**src/rtl/pipelined_mac.sv**
```systemverilog
// Multiply-accumulate with a STAGES-deep valid pipeline and ready/valid handshaking.
// The product is formed on entry, then carried through STAGES-1 registers and accumulated in the output stage.
module pipelined_mac #(
    parameter int A_W    = 16,
    parameter int B_W    = 16,
    parameter int STAGES = 3,
    parameter int ACC_W  = 40
) (
    input  logic             clk,
    input  logic             rst,
    input  logic             in_valid,
    output logic             in_ready,
    input  logic [A_W-1:0]   A,
    input  logic [B_W-1:0]   B,
    input  logic             is_signed,
    input  logic             acc,
    output logic             out_valid,
    input  logic             out_ready,
    output logic [ACC_W-1:0] C,
    output logic             ovf
);

    localparam int PW = A_W + B_W + 2;

    if (STAGES < 1 || STAGES > 8) begin : g_bad_stages
        $error("pipelined_mac: STAGES must be in 1..8");
    end
    if (ACC_W < A_W + B_W) begin : g_bad_acc_w
        $error("pipelined_mac: ACC_W must be at least A_W+B_W");
    end

    logic             advance;
    logic             out_valid_q;
    logic [ACC_W-1:0] c_q;
    logic [ACC_W-1:0] c_d;
    logic             ovf_q;
    logic             ovf_d;
    logic [ACC_W:0]   sum;

    logic             last_valid;
    logic             last_signed;
    logic             last_acc;
    logic [ACC_W-1:0] last_prod;

    // The whole pipeline moves as one; a full output stage that is not being drained freezes everything.
    assign advance  = out_ready | ~out_valid_q;
    assign in_ready = advance;

    genvar gi;
    generate
        for (gi = 0; gi < STAGES; gi++) begin : g_stage
            logic             stg_valid;
            logic             stg_signed;
            logic             stg_acc;
            logic [ACC_W-1:0] stg_prod;

            if (gi == 0) begin : g_mul
                logic signed [A_W:0]  a_ext;
                logic signed [B_W:0]  b_ext;
                logic signed [PW-1:0] p_full;

                // One extra bit per operand lets a single signed multiplier serve both modes.
                assign a_ext      = {is_signed & A[A_W-1], A};
                assign b_ext      = {is_signed & B[B_W-1], B};
                assign p_full     = PW'(a_ext) * PW'(b_ext);
                assign stg_prod   = ACC_W'(p_full);
                assign stg_valid  = in_valid & advance;
                assign stg_signed = is_signed;
                assign stg_acc    = acc;
            end else begin : g_reg
                always_ff @(posedge clk or negedge rst) begin
                    if (!rst) begin
                        stg_valid  <= 1'b0;
                        stg_signed <= 1'b0;
                        stg_acc    <= 1'b0;
                        stg_prod   <= '0;
                    end else if (advance) begin
                        stg_valid <= g_stage[gi-1].stg_valid;
                        if (g_stage[gi-1].stg_valid) begin
                            stg_signed <= g_stage[gi-1].stg_signed;
                            stg_acc    <= g_stage[gi-1].stg_acc;
                            stg_prod   <= g_stage[gi-1].stg_prod;
                        end
                    end
                end
            end
        end
    endgenerate

    assign last_valid  = g_stage[STAGES-1].stg_valid;
    assign last_signed = g_stage[STAGES-1].stg_signed;
    assign last_acc    = g_stage[STAGES-1].stg_acc;
    assign last_prod   = g_stage[STAGES-1].stg_prod;

    always_comb begin
        sum   = {1'b0, c_q} + {1'b0, last_prod};
        c_d   = last_prod;
        ovf_d = 1'b0;
        if (last_acc) begin
            c_d = sum[ACC_W-1:0];
            // Signed overflow: like-signed operands yielding a differently signed result.
            if (last_signed) begin
                ovf_d = (c_q[ACC_W-1] == last_prod[ACC_W-1]) &&
                        (sum[ACC_W-1] != c_q[ACC_W-1]);
            end else begin
                ovf_d = sum[ACC_W];
            end
        end
    end

    always_ff @(posedge clk or negedge rst) begin
        if (!rst) begin
            out_valid_q <= 1'b0;
            c_q         <= '0;
            ovf_q       <= 1'b0;
        end else if (advance) begin
            out_valid_q <= last_valid;
            if (last_valid) begin
                c_q   <= c_d;
                ovf_q <= ovf_d;
            end
        end
    end

    assign out_valid = out_valid_q;
    assign C         = c_q;
    assign ovf       = ovf_q;

endmodule

```
**config.mk**
```make
export PLATFORM = asap7
export DESIGN_NAME = pipelined_mac
export DESIGN_NICKNAME = d
export VERILOG_FILES = /design/src/rtl/pipelined_mac.sv
export SDC_FILE = /design/constraint.sdc
export NUM_CORES = 1
export LEC_CHECK = 0
export BUFFER_PORTS_ARGS = -buffer_cell BUFx3_ASAP7_75t_R
export CELL_PAD_IN_SITES_DETAIL_PLACEMENT = 0
export CELL_PAD_IN_SITES_GLOBAL_PLACEMENT = 2
export CORE_ASPECT_RATIO = 0.5
export CORE_MARGIN = 1
export CORE_UTILIZATION = 37
export CORNER = WC
export CTS_CLUSTER_DIAMETER = 10
export CTS_CLUSTER_SIZE = 8
export DETAILED_ROUTE_END_ITERATION = 16
export MAX_ROUTING_LAYER = M5
export PLACE_DENSITY = 0.86
export SLEW_MARGIN = 40
export SYNTH_ARGS = -nofsm -noshare
export SYNTH_HDL_FRONTEND = slang
export SYNTH_SLANG_ARGS = --single-unit
```
**constraint.sdc**
```tcl
# times in ps, capacitances in fF
create_clock -name clk -period 1410 [get_ports clk]
set_input_delay 211.5 -clock clk [delete_from_list [all_inputs] [get_ports clk]]
set_output_delay 211.5 -clock clk [all_outputs]
set_load 10 [all_outputs]
```
==> results of run 1 <==
[synth_stat cells, types with 3 or more instances]
master,number
AO21x1_ASAP7_75t_R,122
BUFx3_ASAP7_75t_R,3
OA222x2_ASAP7_75t_R,3
AOI21x1_ASAP7_75t_R,57
OAI22x1_ASAP7_75t_R,3
MAJx2_ASAP7_75t_R,73
OR2x2_ASAP7_75t_R,71
OR3x1_ASAP7_75t_R,38
DFFASRHQNx1_ASAP7_75t_R,116
BUFx6f_ASAP7_75t_R,4
AO221x1_ASAP7_75t_R,5
XNOR2x2_ASAP7_75t_R,130
OA22x2_ASAP7_75t_R,5
XOR2x2_ASAP7_75t_R,67
OA21x2_ASAP7_75t_R,87
AOI211x1_ASAP7_75t_R,3
AO22x1_ASAP7_75t_R,5
AND3x1_ASAP7_75t_R,61
NOR2x1_ASAP7_75t_R,82
OAI21x1_ASAP7_75t_R,36
AND2x2_ASAP7_75t_R,301
BUFx2_ASAP7_75t_R,127
OA211x2_ASAP7_75t_R,20
AO32x1_ASAP7_75t_R,30
OA31x2_ASAP7_75t_R,3
AND4x1_ASAP7_75t_R,16
INVx1_ASAP7_75t_R,489
NAND2x1_ASAP7_75t_R,130
FAx1_ASAP7_75t_R,239
XNOR2x1_ASAP7_75t_R,5
AO21x2_ASAP7_75t_R,3
OR4x1_ASAP7_75t_R,5
[state kept, by name, summed over array words and instances (netlist names)]
signal              count
g_stage.stg_prod       68
g_stage.stg_acc         2
ovf                     1
C                      40
g_stage.stg_signed      2
out_valid               1
g_stage.stg_valid       2
[per-stage QoR]
| stage | TNS, ps | setup slack [ps] | util, % | instance area [µm²] | hold slack, ps |
|---|---|---|---|---|---|
| 2_1_floorplan | 0 | 0.532 | - | 277 | 79.8 |
| 3_3_place_gp | -28.3 | -14.4 | 39.2 | 284 | 83.6 |
| 3_5_place_dp | -82.6 | -24.9 | 39.4 | 285 | 85.3 |
| 4_1_cts | 0 | 81.9 | 40.4 | 292 | 85.2 |
| 5_1_grt | 0 | 11.5 | 40.8 | 295 | 88.2 |
| 6_report | 0 | 69.4 | 40.8 | 295 | 83.2 |
[layout make-up]
type                            count  share of cell area (%)
Multi-Input combinational cell   1617                    66.7
Sequential cell                   116                    14.9
Inverter                          489                    7.25
Timing Repair Buffer              167                    5.35
Clock buffer                       22                    2.10
Tap cell                          176                    1.74
Tie cell                          116                    1.72
Clock inverter                      9                   0.277
[layer usage]
layer,track usage [%],routed length [µm],vias to the layer above
M1,-,-,6932
M6,-,0,0
M2,20.8,2430,10900
M5,1.20,100,0
M7,-,0,-
M3,17.0,2880,704
M4,0.905,279,97
[worst max path at each step]
stage	cells after the start	end	slack [ps]	from
after global routing	22	g_stage[1].stg_prod[28]$_DFFE_PN0P_	11	B[2]
after floorplan	20	g_stage[1].stg_prod[28]$_DFFE_PN0P_	0.5	B[7]
after CTS	22	g_stage[1].stg_prod[28]$_DFFE_PN0P_	82	B[2]
after global placement	22	g_stage[1].stg_prod[28]$_DFFE_PN0P_	-14	B[2]
final	22	g_stage[1].stg_prod[28]$_DFFE_PN0P_	69	B[2]
after detailed placement	22	g_stage[1].stg_prod[28]$_DFFE_PN0P_	-25	B[2]
[logic make-up after synthesis]
| kind of cell | after synthesis |
|---|---|
| and+or+nand+nor | 714 |
| adders and majority gates | 312 |
| buffers and inverters | 623 |
| AOI/OAI and AO/OA | 388 |
| xor gates and xnor gates | 203 |
| DFF | 116 |
| other | 1 |
[placed cells by master, fill, tap and decap left out, types with 16 or more instances in the layout]
cell type                instances
INVx1_ASAP7_75t_R              489
AND2x2_ASAP7_75t_R             301
FAx1_ASAP7_75t_R               239
XNOR2x2_ASAP7_75t_R            130
NAND2x1_ASAP7_75t_R            130
AO21x1_ASAP7_75t_R             122
DFFASRHQNx1_ASAP7_75t_R        116
TIEHIx1_ASAP7_75t_R            116
BUFx3_ASAP7_75t_R               88
OA21x2_ASAP7_75t_R              87
NOR2x1_ASAP7_75t_R              82
MAJx2_ASAP7_75t_R               73
OR2x2_ASAP7_75t_R               71
XOR2x2_ASAP7_75t_R              67
AND3x1_ASAP7_75t_R              61
BUFx2_ASAP7_75t_R               59
AOI21x1_ASAP7_75t_R             57
OR3x1_ASAP7_75t_R               38
OAI21x1_ASAP7_75t_R             36
AO32x1_ASAP7_75t_R              30
OA211x2_ASAP7_75t_R             20
BUFx16f_ASAP7_75t_R             18
AND4x1_ASAP7_75t_R              16
==> summary.log, run 1 <==
[sta] maximum achievable frequency 0.746 GHz
[clock_tree] Post-CTS Repair Setup Buffers 0
[route] Detail Route Antenna Nets 0
[yosys] area of the mapped netlist 272 µm²
[critical_path] longest individual stage delay on the worst path 149 ps
[route] DRC violations left 0
[critical_path] endpoint of the worst-slack reg-to-reg timing path C[37]$_DFFE_PN0P_
[route] Initial DRT Pass Iterations 4
[global_route] maximum number of pins on one net before global-route repair 67
[finish] area of the multi-input gates 197 µm²
[yosys] Main synth FF type DFFASRHQNx1_ASAP7_75t_R
[floorplan] I/O pin count 81
[hold_path] Min-Delay Path Class reg2reg
[global_route] number of global-route vias before repair 17800
[hold_path] hold path cells 1
[placed_design] Port Buf Inserts 80
[global_route] remaining global-route overflow 0
[critical_path] CP startpoint kind input pin
[floorplan] die boundary height 21.2 µm
[finish] antenna cell count 0
[yosys] Area contributors post-synth FAx1_ASAP7_75t_R 18%, DFFASRHQNx1_ASAP7_75t_R 16%, AND2x2_ASAP7_75t_R 9.7%, INVx1_ASAP7_75t_R 7.9%, XNOR2x2_ASAP7_75t_R 7.7%
[critical_path] buffers and inverters on the worst path 7
[critical_path] critical path's slowest cell FAx1_ASAP7_75t_R
[placed_design] placed wire-length estimate after detailed placement 4.69 mm
[floorplan] starting utilization of the core area 37.6%
[placed_design] cell count after placement 2664
[hold_path] end point of the most critical hold path g_stage[1].stg_prod[5]$_DFFE_PN0P_
[yosys] async set-reset flop share out of synthesis 100%
[yosys] number of storage elements in the synthesis netlist 116
[clock_tree] number of buffers added to fix hold violations after cts 0
[clock_tree] Clock Pin Slew Worst Setup and Hold Paths 17 ps
[critical_path] Top cell by count, worst path FAx1_ASAP7_75t_R
[finish] number of nets in the final layout 2801
[sta] Final Slew Violations 0
[yosys] post-synthesis share of cell area spent on full adders, half adders and majority gates 21.4%
[yosys] register area share after synthesis 16.2%
[yosys] synthesized-area fraction occupied by xor and xnor cells 12.0%
[yosys] top-area cell type share of the netlist area 17.9%
[floorplan] total die area 855 µm²
[clock_tree] Worst-Skew Late Latency 112 ps
[placed_design] routability congestion estimate 0.639
[sta] normalized max-slew margin 44.2%
[yosys] instance count of the mapped netlist 2357
[clock_tree] post-CTS sizing 0
[finish] number of cells in the finished layout apart from fillers 2712
[sta] number of failing setup endpoints in the final timing report 0
[hold_path] Hold Startpoint g_stage[1].stg_prod[5]$_DFFE_PN0P_
[yosys] average cell area after synthesis 0.115 µm²
[route] wire length reported by the detailed router 5.69 mm
[global_route] global-route wire length before repair 9.25 mm
[critical_path] startpoint of the worst-slack reg-to-reg timing path g_stage[2].stg_prod[0]$_DFFE_PN0P_
[clock_tree] TritonCTS buffer count 17
[yosys] simple-gate share of the synthesized area 23.4%
[route] routed via count 18700
[floorplan] die width 40.4 µm
[route] post-DR wirelength/cell 2.10 µm
[outcome] outcome completed
[clock_tree] H-tree lvl count 4
[yosys] largest area contributor in the netlist FAx1_ASAP7_75t_R
[clock_tree] TritonCTS clock tree done
[yosys] largest family of logic cells by synthesized area simple AND/OR/NAND/NOR gates
[sta] worst slew pin tran 178 ps
[finish] register area 44.0 µm²
[yosys] Yosys Warn Count 1
[run] Maximum Capacitance Violations 0
[critical_path] cell chain of the critical path BUFx3, BUFx2, AND2x2, FAx1, INVx1, FAx1, INVx1, FAx1, INVx1, FAx1, INVx1, FAx1, INVx1, FAx1, XOR2x2, NAND2x1, AO32x1, AO21x2, OA21x2, OA21x2, NAND2x1, AND5x2
[route] mean number of vias per cell 6.89
[sta] portion of the clock cycle consumed by the worst path in the final layout 95.1%
[critical_path] Worst Reg2Reg Path Length in Cells 20
[sta] Tmin final 1341 ps
[finish] fill cell total of the finished layout 3790
[critical_path] data arrival time at the worst-slack endpoint 1409 ps
[global_route] combined global-route utilization of all metal layers 10.7%
[sta] Worst Clk Skew 9.34 ps
[yosys] Synth cell types 46
[critical_path] element type at the critical path end flip-flop
[finish] share of cells above drive strength 1 38.2%
[critical_path] Crit path max-delay family adder cells
[critical_path] maximum fanout encountered on the critical timing path 17
[floorplan] core footprint 724 µm²
[clock_tree] CTS Sinks 116
[clock_tree] number of buffers between clock root and the deepest sink 2
[clock_tree] library cell used as clock root buffer BUFx8_ASAP7_75t_R
[finish] area added between synthesis and finish 8.40%
[yosys] compound-gate portion of the synthesized area 15.5%
[route] iteration-0 DRC count of the detailed router 547
[floorplan] Rows 70
[critical_path] endpoint required time on the critical path 1478 ps
[critical_path] category of the critical setup timing path in2reg
[critical_path] setup slack of the worst register-to-register path 335 ps
[sta] Final Hold Viols 0
[sta] unrepaired setup endpoints after global routing false
Power of run 1 is left out: the tool's default activity adds up to more than one toggle a clock period on the data nets, which glitch-free logic cannot reach.
==> inputs of run 2 (changes only) <==
--- a/config.mk
+++ b/config.mk
@@ -17,6 +17,7 @@
 export DETAILED_ROUTE_END_ITERATION = 16
 export MAX_ROUTING_LAYER = M5
 export PLACE_DENSITY = 0.86
+export RECOVER_POWER = 50
 export SLEW_MARGIN = 40
 export SYNTH_ARGS = -nofsm -noshare
 export SYNTH_HDL_FRONTEND = slang
==> summary.log, run 2 (synthesis results as in run 1) <==
[sta] worst-case setup margin in the final layout 68.8 ps
[route] Initial DRT Pass Iterations 4
[finish] area added between synthesis and finish 8.03%
[global_route] combined global-route utilization of all metal layers 10.7%
[route] top routing layer used M5
[sta] normalized max-slew margin 33.6%
[clock_tree] Worst-Skew Late Latency 113 ps
[floorplan] core footprint 724 µm²
[clock_tree] library cell used as clock root buffer BUFx8_ASAP7_75t_R
[critical_path] category of the critical setup timing path in2reg
[sta] portion of the clock cycle consumed by the worst path in the final layout 95.1%
[route] routed length on M4 292 µm
[critical_path] buffers and inverters on the worst path 7
[placed_design] placed instance area 285 µm²
[route] post-DR wirelength/cell 2.10 µm
[sta] Total Negative Setup Slacks 0 ps
[sta] worst slew pin tran 212 ps
[sta] Final Slew Violations 0
[finish] number of flip-flops under the largest register name 68
[critical_path] Top cell by count, worst path FAx1_ASAP7_75t_R
[outcome] outcome completed
[clock_tree] post-CTS sizing 0
[sta] maximum achievable frequency 0.746 GHz
[finish] share of cells above drive strength 1 38.2%
[placed_design] Port Buf Inserts 80
[sta] Worst Clk Skew 9.62 ps
[clock_tree] TritonCTS buffer count 17
[clock_tree] Post-CTS Repair Setup Buffers 0
[run] Maximum Capacitance Violations 0
[critical_path] data arrival time at the worst-slack endpoint 1410 ps
[floorplan] die width 40.4 µm
[placed_design] pre-CTS setup slack -24.9 ps
[sta] unrepaired setup endpoints after global routing false
[critical_path] longest individual stage delay on the worst path 149 ps
[finish] commonest non-fill, non-tap cells in the layout 489 x INVx1_ASAP7_75t_R, 301 x AND2x2_ASAP7_75t_R, 239 x FAx1_ASAP7_75t_R, 130 x XNOR2x2_ASAP7_75t_R, 130 x NAND2x1_ASAP7_75t_R
[route] DRC violations left 0
[global_route] number of global-route vias before repair 17800
[global_route] maximum number of pins on one net before global-route repair 67
[route] routed via count 18800
[critical_path] critical path's slowest cell FAx1_ASAP7_75t_R
[critical_path] CP startpoint kind input pin
[clock_tree] H-tree lvl count 4
[route] mean number of vias per cell 6.92
[clock_tree] number of buffers between clock root and the deepest sink 2
[critical_path] endpoint required time on the critical path 1479 ps
[finish] fill cell total of the finished layout 3800
[clock_tree] Clock Pin Slew Worst Setup and Hold Paths 17 ps
[route] Detail Route Antenna Nets 0
[route] wire length reported by the detailed router 5.70 mm
[global_route] global-route wire length before repair 9.25 mm
[finish] number of nets in the final layout 2801
[route] total M3 wirelength after detailed routing 2.89 mm
[finish] Final Cell Area 294 µm²
[route] iteration-0 DRC count of the detailed router 563
[floorplan] I/O pin count 81
[finish] commonest non-fill, non-tap cell in the layout INVx1_ASAP7_75t_R
[critical_path] element type at the critical path end flip-flop
[clock_tree] number of buffers added to fix hold violations after cts 0
[sta] Tmin final 1341 ps
[floorplan] Rows 70
[floorplan] starting utilization of the core area 37.6%
[critical_path] Crit path max-delay family adder cells
[global_route] remaining global-route overflow 0
[sta] number of failing setup endpoints in the final timing report 0
[clock_tree] TritonCTS clock tree done
[route] wire length the detailed router placed on M2 2.41 mm
[sta] Final Hold Viols 0
[finish] antenna cell count 0
[floorplan] total die area 855 µm²
[floorplan] die boundary height 21.2 µm
[hold_path] Min-Delay Path Class reg2reg
[clock_tree] CTS Sinks 116
[critical_path] maximum fanout encountered on the critical timing path 17
[placed_design] routability congestion estimate 0.639
[critical_path] cell chain of the critical path BUFx3, BUFx2, AND2x2, FAx1, INVx1, FAx1, INVx1, FAx1, INVx1, FAx1, INVx1, FAx1, INVx1, FAx1, XOR2x2, NAND2x1, AO32x1, AO21x2, OA21x2, OA21x2, NAND2x1, AND5x2
[placed_design] placed wire-length estimate after detailed placement 4.69 mm
[finish] register with the highest flop count g_stage.stg_prod
-- run 2: cell count changes in the layout (fill, tap and decap cells not counted) --
cell / change
BUFx2_ASAP7_75t_R: +12
BUFx3_ASAP7_75t_R: -5
BUFx12_ASAP7_75t_R: -2
BUFx16f_ASAP7_75t_R: -2
BUFx5_ASAP7_75t_R: -2
BUFx4_ASAP7_75t_R: -1
-- run 2: routing by layer --
layer | track usage, % | up-vias
M7 | - | -
M6 | - | 0
M5 | 1.20 | 0
M4 | 0.905 | 100
M3 | 17.0 | 736
M2 | 20.8 | 11000
M1 | - | 6933
-- run 2: worst paths after layout --
| check | start | end | slack [ps] | cells past startpoint |
|---|---|---|---|---|
| worst min register to register | g_stage[1].stg_prod[5]$_DFFE_PN0P_ | g_stage[1].stg_prod[5]$_DFFE_PN0P_ | 83 | 1 |
| worst min-delay path | g_stage[1].stg_prod[5]$_DFFE_PN0P_ | g_stage[1].stg_prod[5]$_DFFE_PN0P_ | 83 | 1 |
| min in group asynchronous | rst | C[39]$_DFFE_PN0P_ | 105 | 1 |
| max in group asynchronous | rst | g_stage[2].stg_prod[12]$_DFFE_PN0P_ | 920 | 4 |
| worst max-delay path | B[2] | g_stage[1].stg_prod[28]$_DFFE_PN0P_ | 69 | 22 |
| worst max register to register | g_stage[2].stg_prod[0]$_DFFE_PN0P_ | C[37]$_DFFE_PN0P_ | 336 | 20 |
-- run 2: layout make-up --
class / instances / area [µm²] / area share [%]
Clock buffer: 22 / 6.20 / 2.11
Clock inverter: 9 / 0.816 / 0.278
Inverter: 489 / 21.4 / 7.27
Multi-Input combinational cell: 1617 / 197 / 66.9
Sequential cell: 116 / 44.0 / 15.0
Tap cell: 176 / 5.13 / 1.75
Tie cell: 116 / 5.07 / 1.73
Timing Repair Buffer: 167 / 14.8 / 5.03
-- run 2: per-stage QoR --
stage                     hold slack [ps]  util [%]  cells
after floorplan                      79.8         -   2472
after global placement               83.6      39.2   2649
after detailed placement             85.3      39.4   2664
after CTS                            85.2      40.4   2695
after global routing                 88.2      40.6   2712
final                                83.2      40.6   2712
Power of run 2 is left out for the same reason.
